--- src/rtl/alu_fctn_encoder_if.sv ---
// Request/relay bus between the ALU op sequencer and the function-code encoder.
// The master presents one-hot requests; the slave drives the relay code and status.
interface alu_fctn_encoder_if;
    logic       op_valid;
    logic [7:0] op_onehot;
    logic       op_ready;
    logic [2:0] fctn_code;
    logic       fctn_strobe;
    logic       done;
    logic       err;

    modport master (
        output op_valid,
        output op_onehot,
        input  op_ready,
        input  fctn_code,
        input  fctn_strobe,
        input  done,
        input  err
    );

    modport slave (
        input  op_valid,
        input  op_onehot,
        output op_ready,
        output fctn_code,
        output fctn_strobe,
        output done,
        output err
    );
endinterface

--- src/rtl/alu_fctn_encoder.sv ---
// Encodes a one-hot ALU operation into a 3-bit relay function code and holds it
// on the relay bus for SETTLE_CYCLES cycles, then pulses done.
module alu_fctn_encoder #(
    parameter int unsigned SETTLE_CYCLES = 4
) (
    input  logic               clk,
    input  logic               reset,
    alu_fctn_encoder_if.slave  bus
);

    typedef enum logic [1:0] {
        IDLE   = 2'd0,
        SETTLE = 2'd1,
        DONE   = 2'd2
    } state_t;

    localparam logic [7:0] CNT_LOAD  = 8'(SETTLE_CYCLES - 1);
    localparam logic [2:0] CODE_NULL = 3'b111;

    state_t     state, state_nxt;
    logic [7:0] cnt, cnt_nxt;
    logic [2:0] code_p1, code_nxt;
    logic       err_p1, err_nxt;

    function automatic logic is_onehot(input logic [7:0] v);
        return (v != 8'd0) && ((v & (v - 8'd1)) == 8'd0);
    endfunction

    // Bit 7 (ADD) maps to code 0, bit 0 (NULL) maps to code 7.
    function automatic logic [2:0] encode(input logic [7:0] v);
        logic [2:0] c;
        c = CODE_NULL;
        for (int i = 0; i < 8; i++) begin
            if (v[i]) c = 3'(7 - i);
        end
        return c;
    endfunction

    always_comb begin
        state_nxt = state;
        cnt_nxt   = cnt;
        code_nxt  = code_p1;
        err_nxt   = 1'b0;
        unique case (state)
            IDLE: begin
                if (bus.op_valid) begin
                    if (is_onehot(bus.op_onehot)) begin
                        state_nxt = SETTLE;
                        cnt_nxt   = CNT_LOAD;
                        code_nxt  = encode(bus.op_onehot);
                    end else begin
                        err_nxt = 1'b1;
                    end
                end
            end
            SETTLE: begin
                if (cnt == 8'd0) state_nxt = DONE;
                else             cnt_nxt   = cnt - 8'd1;
            end
            DONE:    state_nxt = IDLE;
            default: state_nxt = IDLE;
        endcase
    end

    always_ff @(posedge clk) begin
        if (reset) begin
            state  <= IDLE;
            cnt    <= 8'd0;
            err_p1 <= 1'b0;
        end else begin
            state  <= state_nxt;
            cnt    <= cnt_nxt;
            err_p1 <= err_nxt;
        end
    end

    // Code register needs no reset: it is only visible outside IDLE.
    always_ff @(posedge clk) begin
        code_p1 <= code_nxt;
    end

    assign bus.op_ready    = (state == IDLE) && !reset;
    assign bus.fctn_strobe = (state != IDLE);
    assign bus.fctn_code   = (state == IDLE) ? CODE_NULL : code_p1;
    assign bus.done        = (state == DONE) && !reset;
    assign bus.err         = err_p1 && !reset;

endmodule
--- src/flat_wrapper.sv ---
// flat-port wrapper written by rule: the top's interface ports become plain ports
module alu_fctn_encoder_flat 
#(
    parameter int unsigned SETTLE_CYCLES = 4
)
  (clk, reset, bus_op_valid, bus_op_onehot, bus_op_ready, bus_fctn_code, bus_fctn_strobe, bus_done, bus_err);
  alu_fctn_encoder_if bus_i ();
  input  logic clk;
  input  logic reset;
  input wire logic [$bits(bus_i.op_valid)-1:0] bus_op_valid;
  input wire logic [$bits(bus_i.op_onehot)-1:0] bus_op_onehot;
  output wire logic [$bits(bus_i.op_ready)-1:0] bus_op_ready;
  output wire logic [$bits(bus_i.fctn_code)-1:0] bus_fctn_code;
  output wire logic [$bits(bus_i.fctn_strobe)-1:0] bus_fctn_strobe;
  output wire logic [$bits(bus_i.done)-1:0] bus_done;
  output wire logic [$bits(bus_i.err)-1:0] bus_err;
  assign bus_i.op_valid = bus_op_valid;
  assign bus_i.op_onehot = bus_op_onehot;
  assign bus_op_ready = bus_i.op_ready;
  assign bus_fctn_code = bus_i.fctn_code;
  assign bus_fctn_strobe = bus_i.fctn_strobe;
  assign bus_done = bus_i.done;
  assign bus_err = bus_i.err;
  alu_fctn_encoder #(.SETTLE_CYCLES(SETTLE_CYCLES)) u_core (.clk(clk), .reset(reset), .bus(bus_i));
endmodule
--- config.mk ---
export PLATFORM = asap7
export DESIGN_NAME = alu_fctn_encoder_flat
export DESIGN_NICKNAME = d
export VERILOG_FILES = /design/src/rtl/alu_fctn_encoder_if.sv /design/src/rtl/alu_fctn_encoder.sv /design/src/flat_wrapper.sv
export SDC_FILE = /design/constraint.sdc
export NUM_CORES = 1
export LEC_CHECK = 0
export ABC_AREA = 1
export BUFFER_PORTS_ARGS = -buffer_cell BUFx2_ASAP7_75t_R
export CORE_UTILIZATION = 35
export CORNER = BC
export CTS_BUF_LIST = BUFx8_ASAP7_75t_R BUFx16f_ASAP7_75t_R
export DETAILED_ROUTE_END_ITERATION = 16
export SYNTH_ARGS = -nofsm -noshare
export SYNTH_HDL_FRONTEND = slang
export SYNTH_SLANG_ARGS = --single-unit
--- constraint.sdc ---
# times in ps, capacitances in fF
create_clock -name clk -period 200 [get_ports clk]
set_input_delay 20 -clock clk [delete_from_list [all_inputs] [get_ports clk]]
set_output_delay 20 -clock clk [all_outputs]
set_load 1 [all_outputs]
Yosys cells after proc, flatten, opt, wreduce, memory -nomap -nowiden --
Cells that the tools add are included.
Storage, ports and cells: register bits 14, logic and storage cells 50
Operators by class: add/subtract/negate cells 2, equality and inequality tests 6, muxes and demuxes 16, bitwise operators 3, reductions and logical operators 17
Operators by type and width (number):
- $mux W8 | 3
- $logic_not A8 Y1 | 2
- $pmux W8 S2 | 1
- $sub A8 B1 Y8 const B | 2
- $mux W2 | 7
- $and A8 B8 Y8 | 1
- $reduce_bool A8 Y1 | 1
- $reduce_and A3 Y1 | 2
- $logic_and A1 B1 Y1 | 4
- $ne A2 B1 Y1 const B | 2
- $ne A2 B2 Y1 const B | 2
- $pmux W2 S2 | 1
- $reduce_and A4 Y1 | 1
- $reduce_bool A2 Y1 | 2
- $reduce_or A4 Y1 | 1
- $mux W1 | 3
- $mux W3 | 1
- $reduce_or A3 Y1 | 1
- $eq A2 B1 Y1 const B | 1
- $eq A2 B2 Y1 const B | 1
- $logic_not A2 Y1 | 1
- $not A1 Y1 | 2
- $reduce_or A2 Y1 | 1
- $logic_not A1 Y1 | 1

Depth between registers and ports, before layout --
Gate-level depths: netlist of run 1.
depth after elaboration 7, mapped depth 9, gate-level depth less buffers 9

Worst setup path after synthesis of run 1 --
Ideal clock, no wire load.
kind reg-to-reg, start point register u_core.cnt[1], end point register u_core.cnt[1], library setup time 14.5 ps, data arrival time 182.1 ps, slack 3.4 ps, cell stages (with the launch flop) 8, buffers on the path 0, clock period less this slack 196.6 ps, cell sequence DFFHQNx1 NAND3x2 NOR3x2 NAND3x2 OAI21x1 OAI21x1 INVx1 AOI21x1
On the way: word-level cells in the longest chain between the ends 3, elaborated cells on any way between the ends 6, those cells by class add/sub (1); eq/ne (1); mux (2); reduce/logical (2)
RTL lines:
- start, declared | line alu_fctn_encoder.sv:21 | logic [7:0] cnt, cnt_nxt;
- start signal, assigned | line alu_fctn_encoder.sv:72 | cnt <= cnt_nxt;
- $sub A8 B1 Y8 / $logic_not A8 Y1 (equally long branches) | line alu_fctn_encoder.sv:58, alu_fctn_encoder.sv:57
- $mux W8 / $ne A2 B2 Y1 (equally long branches)
- $pmux W8 S2 / $reduce_and A4 Y1 (equally long branches)
Several ways; a longest one is shown, not always the timed one. The select of a mux whose other input is x is not followed. A chain may end at the register's enable or synchronous reset.

Final worst setup path of run 1 --
start point register u_core.cnt[0], end point register u_core.cnt[3]
Same word-level chain as after synthesis.

==> flow_summary.ini, run 1 <==
[layout]
area_growth_pct = 22.3
multiInputGateArea_um2 = 10.4
num-nets-final = 171
finalNonFillerCells = 207
final-seq-area_um2 = 4.08
fillers = 232
drive_gt1_frac = 0.302
antennaDiodeCount = 0

[critical_path]
end_kind = flop
crit_required_ps = 222
crit_type = reg2reg
cp.arrival_ps = 202
path_max_fanout = 8
setup.worst_path.start_class = flop

[power_and_ir_drop]
clkPwrFrac = 0.444
swShare = 0.231
comb_power_share = 0.155
p_int_uw = 222
power.total_uw = 289
p_leak_nw = 12.3
switchingPower_uw = 66.6
sequentialPowerShare = 0.401
ir_drop_v = 0.00344
power.density_nw_per_um2 = 14900

[placed_design]
port_buffers = 17
dp_hpwl_um = 210
gp_congestion = 0.478
placed_cells = 202

[yosys]
synth_area_per_cell_um2 = 0.117
yosysUniqueCellTypes = 21
ys.flop_type = DFFHQNx1
syn-num-nets = 147
seq_area_frac_synth = 0.258
ys_seq_elements = 14
synth_warnings = 1
async_flop_share = 0
netlist_instances = 136
netlist_area_um2 = 15.8

[floorplan]
row_count = 24
die_w_um = 8.73
core_area_um2 = 43.4
ios = 18
die_height_um = 8.73
start_util = 0.365
die-area_um2 = 76.2

[grt]
grt_max_degree = 13
overflow = 0
grt_pass1_wl_um = 434
grt_pass1_vias = 1051
gr-usage-all-layers = 0.0435

[clock_tree]
clkLatencyLatePin_ps = 33
clk_pin_slew_ps = 10
post_cts_resized = 0
cts_buffers = 3
cts_root_buffer = BUFx8
cts_buffer_depth = 2
clock-sinks = 14
cts_tree = done
cts_hold_buf = 1
htreeDepth = 1
cts_post_setup_buffers_inserted = 0

[routing]
drt_wl_total_um = 250
drtIter0Drc = 14
viasPerCell = 5.12
vias = 1060
ant_nets = 0
drc_errors = 0
wl_per_cell_um = 1.21
firstDrtPassIters = 2

[sta]
worst_pin_slew_ps = 59.5
finalCriticalPeriod_ps = 179
fmax_mhz = 5570
rsz0062_at_grt = false
slew_violations = 0
tns_ps = 0
final-hold-violation-count = 0
skew_ps = 0.867
setup_viol = 0
final.period_utilization = 0.897
relSlewSlack = 0.814

[run]
max_cap_viol_count = 0

[run_status]
status = finished, final reports clean

[worst_hold_path]
hold_path.class = in2reg
==> flip-flops by register name (all words and copies together), names as in the netlist <==
| signal | count |
|---|---|
| u_core.cnt | 8 |
| u_core.err_p1 | 1 |
| u_core.state | 2 |
| u_core.code_p1 | 3 |
==> logic make-up (layout without fill, tap and decap cells) <==
| family | Yosys count | count (layout) | synth area share |
|---|---|---|---|
| xor+xnor | 1 | 1 | 0.0101 |
| compound gates | 35 | 35 | 0.233 |
| buf+inv | 27 | 50 | 0.0856 |
| flops | 14 | 14 | 0.258 |
| simple gates | 59 | 59 | 0.414 |
==> cell usage after synthesis (2+ instances only) <==
library cell | count | share of area
AND2x2 | 9 | 0.050
AND3x1 | 5 | 0.028
AO21x1 | 11 | 0.061
AOI21x1 | 11 | 0.081
BUFx2 | 2 | 0.0092
DFFHQNx1 | 14 | 0.26
INVx1 | 23 | 0.063
NAND2x1 | 16 | 0.088
NAND2x2 | 2 | 0.018
NAND3x1 | 8 | 0.081
NAND3x2 | 2 | 0.037
NOR2x1 | 13 | 0.072
OA21x2 | 5 | 0.032
OAI21x1 | 8 | 0.059
==> power groups by stage <==
| stage | Combinational [mW] | Clock, mW | Sequential, mW |
|---|---|---|---|
| after floorplan | 0.0326 | 0 | 0.119 |
| after global placement | 0.0443 | 0 | 0.119 |
| after detailed placement | 0.0446 | 0 | 0.119 |
| after CTS | 0.0451 | 0.129 | 0.116 |
| after global routing | 0.0472 | 0.134 | 0.116 |
| final | 0.0448 | 0.128 | 0.116 |
==> worst max-delay path: stages (launching register included) <==
cell      delay (ps)
DFFHQNx1          52
NAND3x2           27
NOR3x2            18
NAND3x2           14
OAI21x1           12
OAI21x1           19
NAND2x1           14
AOI21x1           10
==> per-stage QoR <==
stage / hold slack [ps] / util / setup WS [ps] / area [um2]
2_1_floorplan: 20.0 / - / 3.44 / 15.8
3_5_place_dp: 34.1 / 0.429 / 11.9 / 18.6
6_report: 5.80 / 0.447 / 20.6 / 19.4
5_1_grt: 6.41 / 0.447 / 12.9 / 19.4
3_3_place_gp: 34.2 / 0.429 / 14.3 / 18.6
4_1_cts: 5.17 / 0.447 / 20.5 / 19.4
==> cell type report <==
class                   count  share of cell area
inverters                  24              0.0549
well taps                  48              0.0722
multi-input cells          95               0.537
clock buffers               4              0.0361
repair buffers             22              0.0888
flip-flops and latches     14               0.211
==> layout by cell type, fill, tap and decap left out <==
cell type / n
AND2x2: 9
AOI21x1: 11
NAND2x1: 16
NOR3x2: 1
AO21x1: 11
OR4x1: 1
BUFx2: 18
NOR2x1: 13
NOR2x2: 1
AND3x1: 5
XOR2x2: 1
BUFx8: 4
DFFHQNx1: 14
NAND2x2: 2
INVx2: 1
BUFx6f: 1
OAI21x1: 8
BUFx3: 3
INVx1: 23
OA21x2: 5
NAND3x2: 2
NAND3x1: 8
AND4x1: 1
==> layer usage <==
metal / track usage / up-vias / routed length (um)
M7: 0 / - / 0
M6: 0 / 0 / 0
M5: 0.0196 / 0 / 8
M4: 0.00965 / 6 / 13
M3: 0.0800 / 30 / 113
M2: 0.103 / 545 / 114
M1: - / 479 / -
==> path summary, 6_finish.rpt <==
check | startpoint | end | slack, ps | depth (start not counted)
worst max-delay path | u_core.cnt[0]$_SDFFE_PP0P_ | u_core.cnt[3]$_SDFFE_PP0P_ | 21 | 7
worst min-delay path | reset | u_core.cnt[7]$_SDFFE_PP0P_ | 6 | 2
worst max register to register | u_core.cnt[0]$_SDFFE_PP0P_ | u_core.cnt[3]$_SDFFE_PP0P_ | 21 | 7
worst min register to register | u_core.cnt[7]$_SDFFE_PP0P_ | u_core.state[1]$_SDFFE_PP0P_ | 41 | 1
(Power assumes the default switching activity.)
==> run 2: changes to the inputs <==
--- a/config.mk
+++ b/config.mk
@@ -7,10 +7,11 @@
 export LEC_CHECK = 0
 export ABC_AREA = 1
 export BUFFER_PORTS_ARGS = -buffer_cell BUFx2_ASAP7_75t_R
-export CORE_UTILIZATION = 35
+export CORE_UTILIZATION = 51
 export CORNER = BC
 export CTS_BUF_LIST = BUFx8_ASAP7_75t_R BUFx16f_ASAP7_75t_R
 export DETAILED_ROUTE_END_ITERATION = 16
+export PLACE_DENSITY = 0.77
 export SYNTH_ARGS = -nofsm -noshare
 export SYNTH_HDL_FRONTEND = slang
 export SYNTH_SLANG_ARGS = --single-unit
==> flow_summary.ini, run 2 (same netlist as run 1, synthesis figures left out) <==
[routing]
drc_errors = 0
wl_per_cell_um = 1.18
viasPerCell = 5.43
vias = 1076
drtIter0Drc = 13
firstDrtPassIters = 2
ant_nets = 0
drt_wl_total_um = 233

[worst_hold_path]
hold_path.class = in2reg
hold_end = u_core.cnt[2]$_SDFFE_PP0P_
hold_depth = 2
worstHoldStart = reset

[grt]
overflow = 0
grt_pass1_wl_um = 425
gr-usage-all-layers = 0.0561
grt_max_degree = 11
grt_pass1_vias = 1057

[sta]
fmax_mhz = 5610
tns_ps = 0
slew_violations = 0
skew_ps = 1.10
final.period_utilization = 0.891
worst_hold_slack_ps = 5.41
final-hold-violation-count = 0
worst_pin_slew_ps = 57.2
setup_viol = 0
rsz0062_at_grt = false
relSlewSlack = 0.821
finalCriticalPeriod_ps = 178

[layout]
design_area_um2 = 19.0
fillers = 169
final_cell_mix = INVx1 (23), BUFx2 (18), NAND2x1 (16)
layout.cells.most_common = INVx1
final-seq-area_um2 = 4.08
largestRegisters = u_core.cnt: 8 flops, u_core.code_p1: 3 flops, u_core.state: 2 flops
num-nets-final = 171
largest-register = u_core.cnt
drive_gt1_frac = 0.297
largest_reg_flops = 8
multiInputGateArea_um2 = 10.4
antennaDiodeCount = 0
area_growth_pct = 19.7

[floorplan]
start_util = 0.533
core_area_um2 = 29.7
die_w_um = 7.57
ios = 18
die_height_um = 7.57
row_count = 20
die-area_um2 = 57.4

[critical_path]
end_kind = flop
path_max_fanout = 8
r2r-start = u_core.cnt[0]$_SDFFE_PP0P_
reg2reg_to = u_core.cnt[5]$_SDFFE_PP0P_
cp.arrival_ps = 201
setup.worst_path.start_class = flop
rrSetupSlack_ps = 22
crit_type = reg2reg
startpoint = u_core.cnt[0]$_SDFFE_PP0P_
reg2reg_depth = 7
crit_required_ps = 222

[power_and_ir_drop]
power.density_nw_per_um2 = 13900
p_leak_nw = 12.2
ir_drop_v = 0.0107

[placed_design]
dp_hpwl_um = 198
gp_congestion = 0.497
post_dp_cell_area_um2 = 18.4
port_buffers = 17

[clock_tree]
htreeDepth = 1
clock-sinks = 14
cts_post_setup_buffers_inserted = 0
cts_root_buffer = BUFx8
cts_buffer_depth = 2
cts_tree = done
clkLatencyLatePin_ps = 33
post_cts_resized = 0
clk_pin_slew_ps = 10
cts_buffers = 3

[run]
max_cap_viol_count = 0

[run_status]
status = finished, final reports clean
## run 2: cell count changes in the layout (fill, tap and decap cells not counted), sizes merged
cell	change
BUF	-1
## run 2: timing repair
item | 4_1_cts | 5_1_grt
setup endpoints to repair | 0 | 0
endpoints found under the hold margin | 1 | 0
hold buffers | 1 | 0
## run 2: layout make-up
class,instances,share of cell area
sequential,14,0.215
clock buffer,3,0.0277
tap,40,0.0615
inverter,24,0.0561
multi-input combinational,95,0.549
timing repair buffer,22,0.0907
## run 2: power breakdown
part           switching (mW)  internal [mW]  leakage (nW)
Clock                  0.0350         0.0679         0.457
Combinational          0.0258         0.0190          9.46
Sequential            0.00262          0.113          2.28
## run 2: per-stage QoR
| step | util | setup WS, ps | std cells | total power [mW] |
|---|---|---|---|---|
| finish | 0.638 | 21.9 | 198 | 0.264 |
| global route | 0.638 | 13.4 | 198 | 0.270 |
| CTS | 0.638 | 22.4 | 198 | 0.265 |
| detailed placement | 0.618 | 14.0 | 194 | 0.163 |
| global placement | 0.618 | 15.6 | 194 | 0.163 |
| floorplan | - | 3.44 | 136 | 0.151 |
## run 2: layer usage
layer	up-vias	wire length [um]	GRT usage	share of wire
M7	-	0	0	0
M6	0	0	0	0
M5	0	8	0.0277	0.034
M4	9	12	0.0150	0.052
M3	35	108	0.108	0.46
M2	555	104	0.124	0.45
M1	477	-	-	-
## run 2: worst max-delay path by stage
stage,end,slack [ps],cells after the start
2_1_floorplan,u_core.cnt[1]$_SDFFE_PP0P_,3,7
3_3_place_gp,u_core.cnt[4]$_SDFFE_PP0P_,16,10
3_5_place_dp,u_core.cnt[3]$_SDFFE_PP0P_,14,10
4_1_cts,u_core.cnt[5]$_SDFFE_PP0P_,22,7
5_1_grt,u_core.cnt[5]$_SDFFE_PP0P_,13,7
6_report,u_core.cnt[5]$_SDFFE_PP0P_,22,7
## run 2: critical path: stages (launching register included)
cell and delay, ps:
DFFHQNx1 52, NAND3x2 27, NOR3x2 18, NAND3x2 13, OAI21x1 12, OAI21x1 19, NAND2x1 13, AOI21x1 10
==> run 3: changes to the inputs <==
--- a/config.mk
+++ b/config.mk
@@ -6,7 +6,7 @@
 export NUM_CORES = 1
 export LEC_CHECK = 0
 export ABC_AREA = 1
-export BUFFER_PORTS_ARGS = -buffer_cell BUFx2_ASAP7_75t_R
+export BUFFER_PORTS_ARGS = -buffer_cell BUFx3_ASAP7_75t_R
 export CORE_UTILIZATION = 51
 export CORNER = BC
 export CTS_BUF_LIST = BUFx8_ASAP7_75t_R BUFx16f_ASAP7_75t_R
==> flow_summary.ini, run 3 (same netlist as run 1, synthesis figures left out) <==
[routing]
wl_m3_um = 118
wl_m2_um = 92
firstDrtPassIters = 2
drt_wl_total_um = 232
vias = 1067
wl_per_cell_um = 1.17
viasPerCell = 5.39
wl_m4_um = 15
ant_nets = 0
drtIter0Drc = 8
drc_errors = 0

[worst_hold_path]
hold_path.class = in2reg

[layout]
antennaDiodeCount = 0
final_cell_mix = INVx1 (23), BUFx3 (20), NAND2x1 (16)
design_area_um2 = 19.2
layout.cells.most_common = INVx1
largestRegisters = u_core.cnt: 8 flops, u_core.code_p1: 3 flops, u_core.state: 2 flops
num-nets-final = 171
fillers = 166
utilization = 0.646
drive_gt1_frac = 0.297
largest-register = u_core.cnt
area_growth_pct = 21.3
largest_reg_flops = 8

[clock_tree]
cts_buffer_depth = 2
clock-sinks = 14
cts_post_setup_buffers_inserted = 0
clkLatencyLatePin_ps = 32
clk_pin_slew_ps = 9
htreeDepth = 1
cts_root_buffer = BUFx8
cts_buffers = 3
cts_tree = done

[sta]
finalCriticalPeriod_ps = 178
tns_ps = 0
setup_viol = 0
skew_ps = 0.976
worst_pin_slew_ps = 56.7
final-hold-violation-count = 0
worst_hold_slack_ps = 0.388
relSlewSlack = 0.823
setup_ws_ps = 22.3
final.period_utilization = 0.888
fmax_mhz = 5630
rsz0062_at_grt = false
slew_violations = 0

[critical_path]
crit_type = reg2reg
path_max_fanout = 8
cp_num_buf_inv = 1
crit_family = simple AND/OR/NAND/NOR gates
crit_required_ps = 224
end_kind = flop
setup.worst_path.start_class = flop
cp.arrival_ps = 201
crit_chain = NAND3x2 -> NOR3x2 -> NAND3x2 -> OAI21x1 -> OAI21x1 -> INVx1 -> AOI21x1
cpPeakStageDelay_ps = 52
crit_slowest_cell = DFFHQNx1

[floorplan]
core_area_um2 = 29.7
ios = 18
die_height_um = 7.57
die-area_um2 = 57.4
start_util = 0.533
die_w_um = 7.57
row_count = 20

[grt]
overflow = 0
grt_max_degree = 13
grt_pass1_vias = 1060
gr-usage-all-layers = 0.0540
grt_pass1_wl_um = 417

[power_and_ir_drop]
power.density_nw_per_um2 = 13800
p_leak_nw = 12.7
ir_drop_v = 0.00950

[placed_design]
dp_hpwl_um = 202
pre_cts_ws_ps = 17.4
port_buffers = 17
post_dp_cell_area_um2 = 18.6
gp_congestion = 0.512

[run]
max_cap_viol_count = 0

[run_status]
status = finished, final reports clean
==> run 3: cell types whose count changed in the layout (fill, tap and decap cells not counted) <==
cell	delta
BUFx2	-17
BUFx3	+17
==> run 3: where the power goes <==
group,switching (mW),internal (mW),leakage [nW]
Clock,0.0348,0.0679,0.457
Sequential,0.00255,0.113,2.28
Combinational,0.0255,0.0210,9.95
Total,0.0628,0.202,12.7
==> run 3: timing repair <==
action / 4_1_cts / 5_1_grt
endpoints found under the setup margin: 0 / 0
hold buffers: 1 / 0
endpoints found under the hold margin: 1 / 0
gates resized for setup: 0 / 0
==> run 3: area by class of cell <==
class | instances | area (um2) | area share
Multi-Input combinational cell | 95 | 10.4 | 0.542
Sequential cell | 14 | 4.08 | 0.212
Timing Repair Buffer | 22 | 1.97 | 0.102
Tap cell | 40 | 1.17 | 0.0607
Inverter | 24 | 1.06 | 0.0554
Clock buffer | 3 | 0.525 | 0.0273
==> run 3: path summary, 6_finish.rpt <==
kind / from / end / slack (ps) / cells past startpoint
setup / recovery: u_core.cnt[0]$_SDFFE_PP0P_ / u_core.cnt[1]$_SDFFE_PP0P_ / 22 / 7
hold / removal: reset / u_core.cnt[2]$_SDFFE_PP0P_ / 0.4 / 2
setup reg to reg: u_core.cnt[0]$_SDFFE_PP0P_ / u_core.cnt[1]$_SDFFE_PP0P_ / 22 / 7
hold reg to reg: u_core.cnt[7]$_SDFFE_PP0P_ / u_core.state[1]$_SDFFE_PP0P_ / 42 / 1
==> run 3: through the flow <==
stage	power, mW	instances
2_1_floorplan	0.151	136
3_3_place_gp	0.165	194
3_5_place_dp	0.165	194
4_1_cts	0.267	198
5_1_grt	0.272	198
6_report	0.265	198
==> run 3: per-layer routing <==
| metal | global-route usage | part of all wire | vias up |
|---|---|---|---|
| M1 | - | - | 477 |
| M2 | 0.117 | 0.40 | 546 |
| M3 | 0.110 | 0.51 | 35 |
| M4 | 0.0178 | 0.065 | 9 |
| M5 | 0.0175 | 0.022 | 0 |
| M6 | 0 | 0 | 0 |
| M7 | 0 | 0 | - |
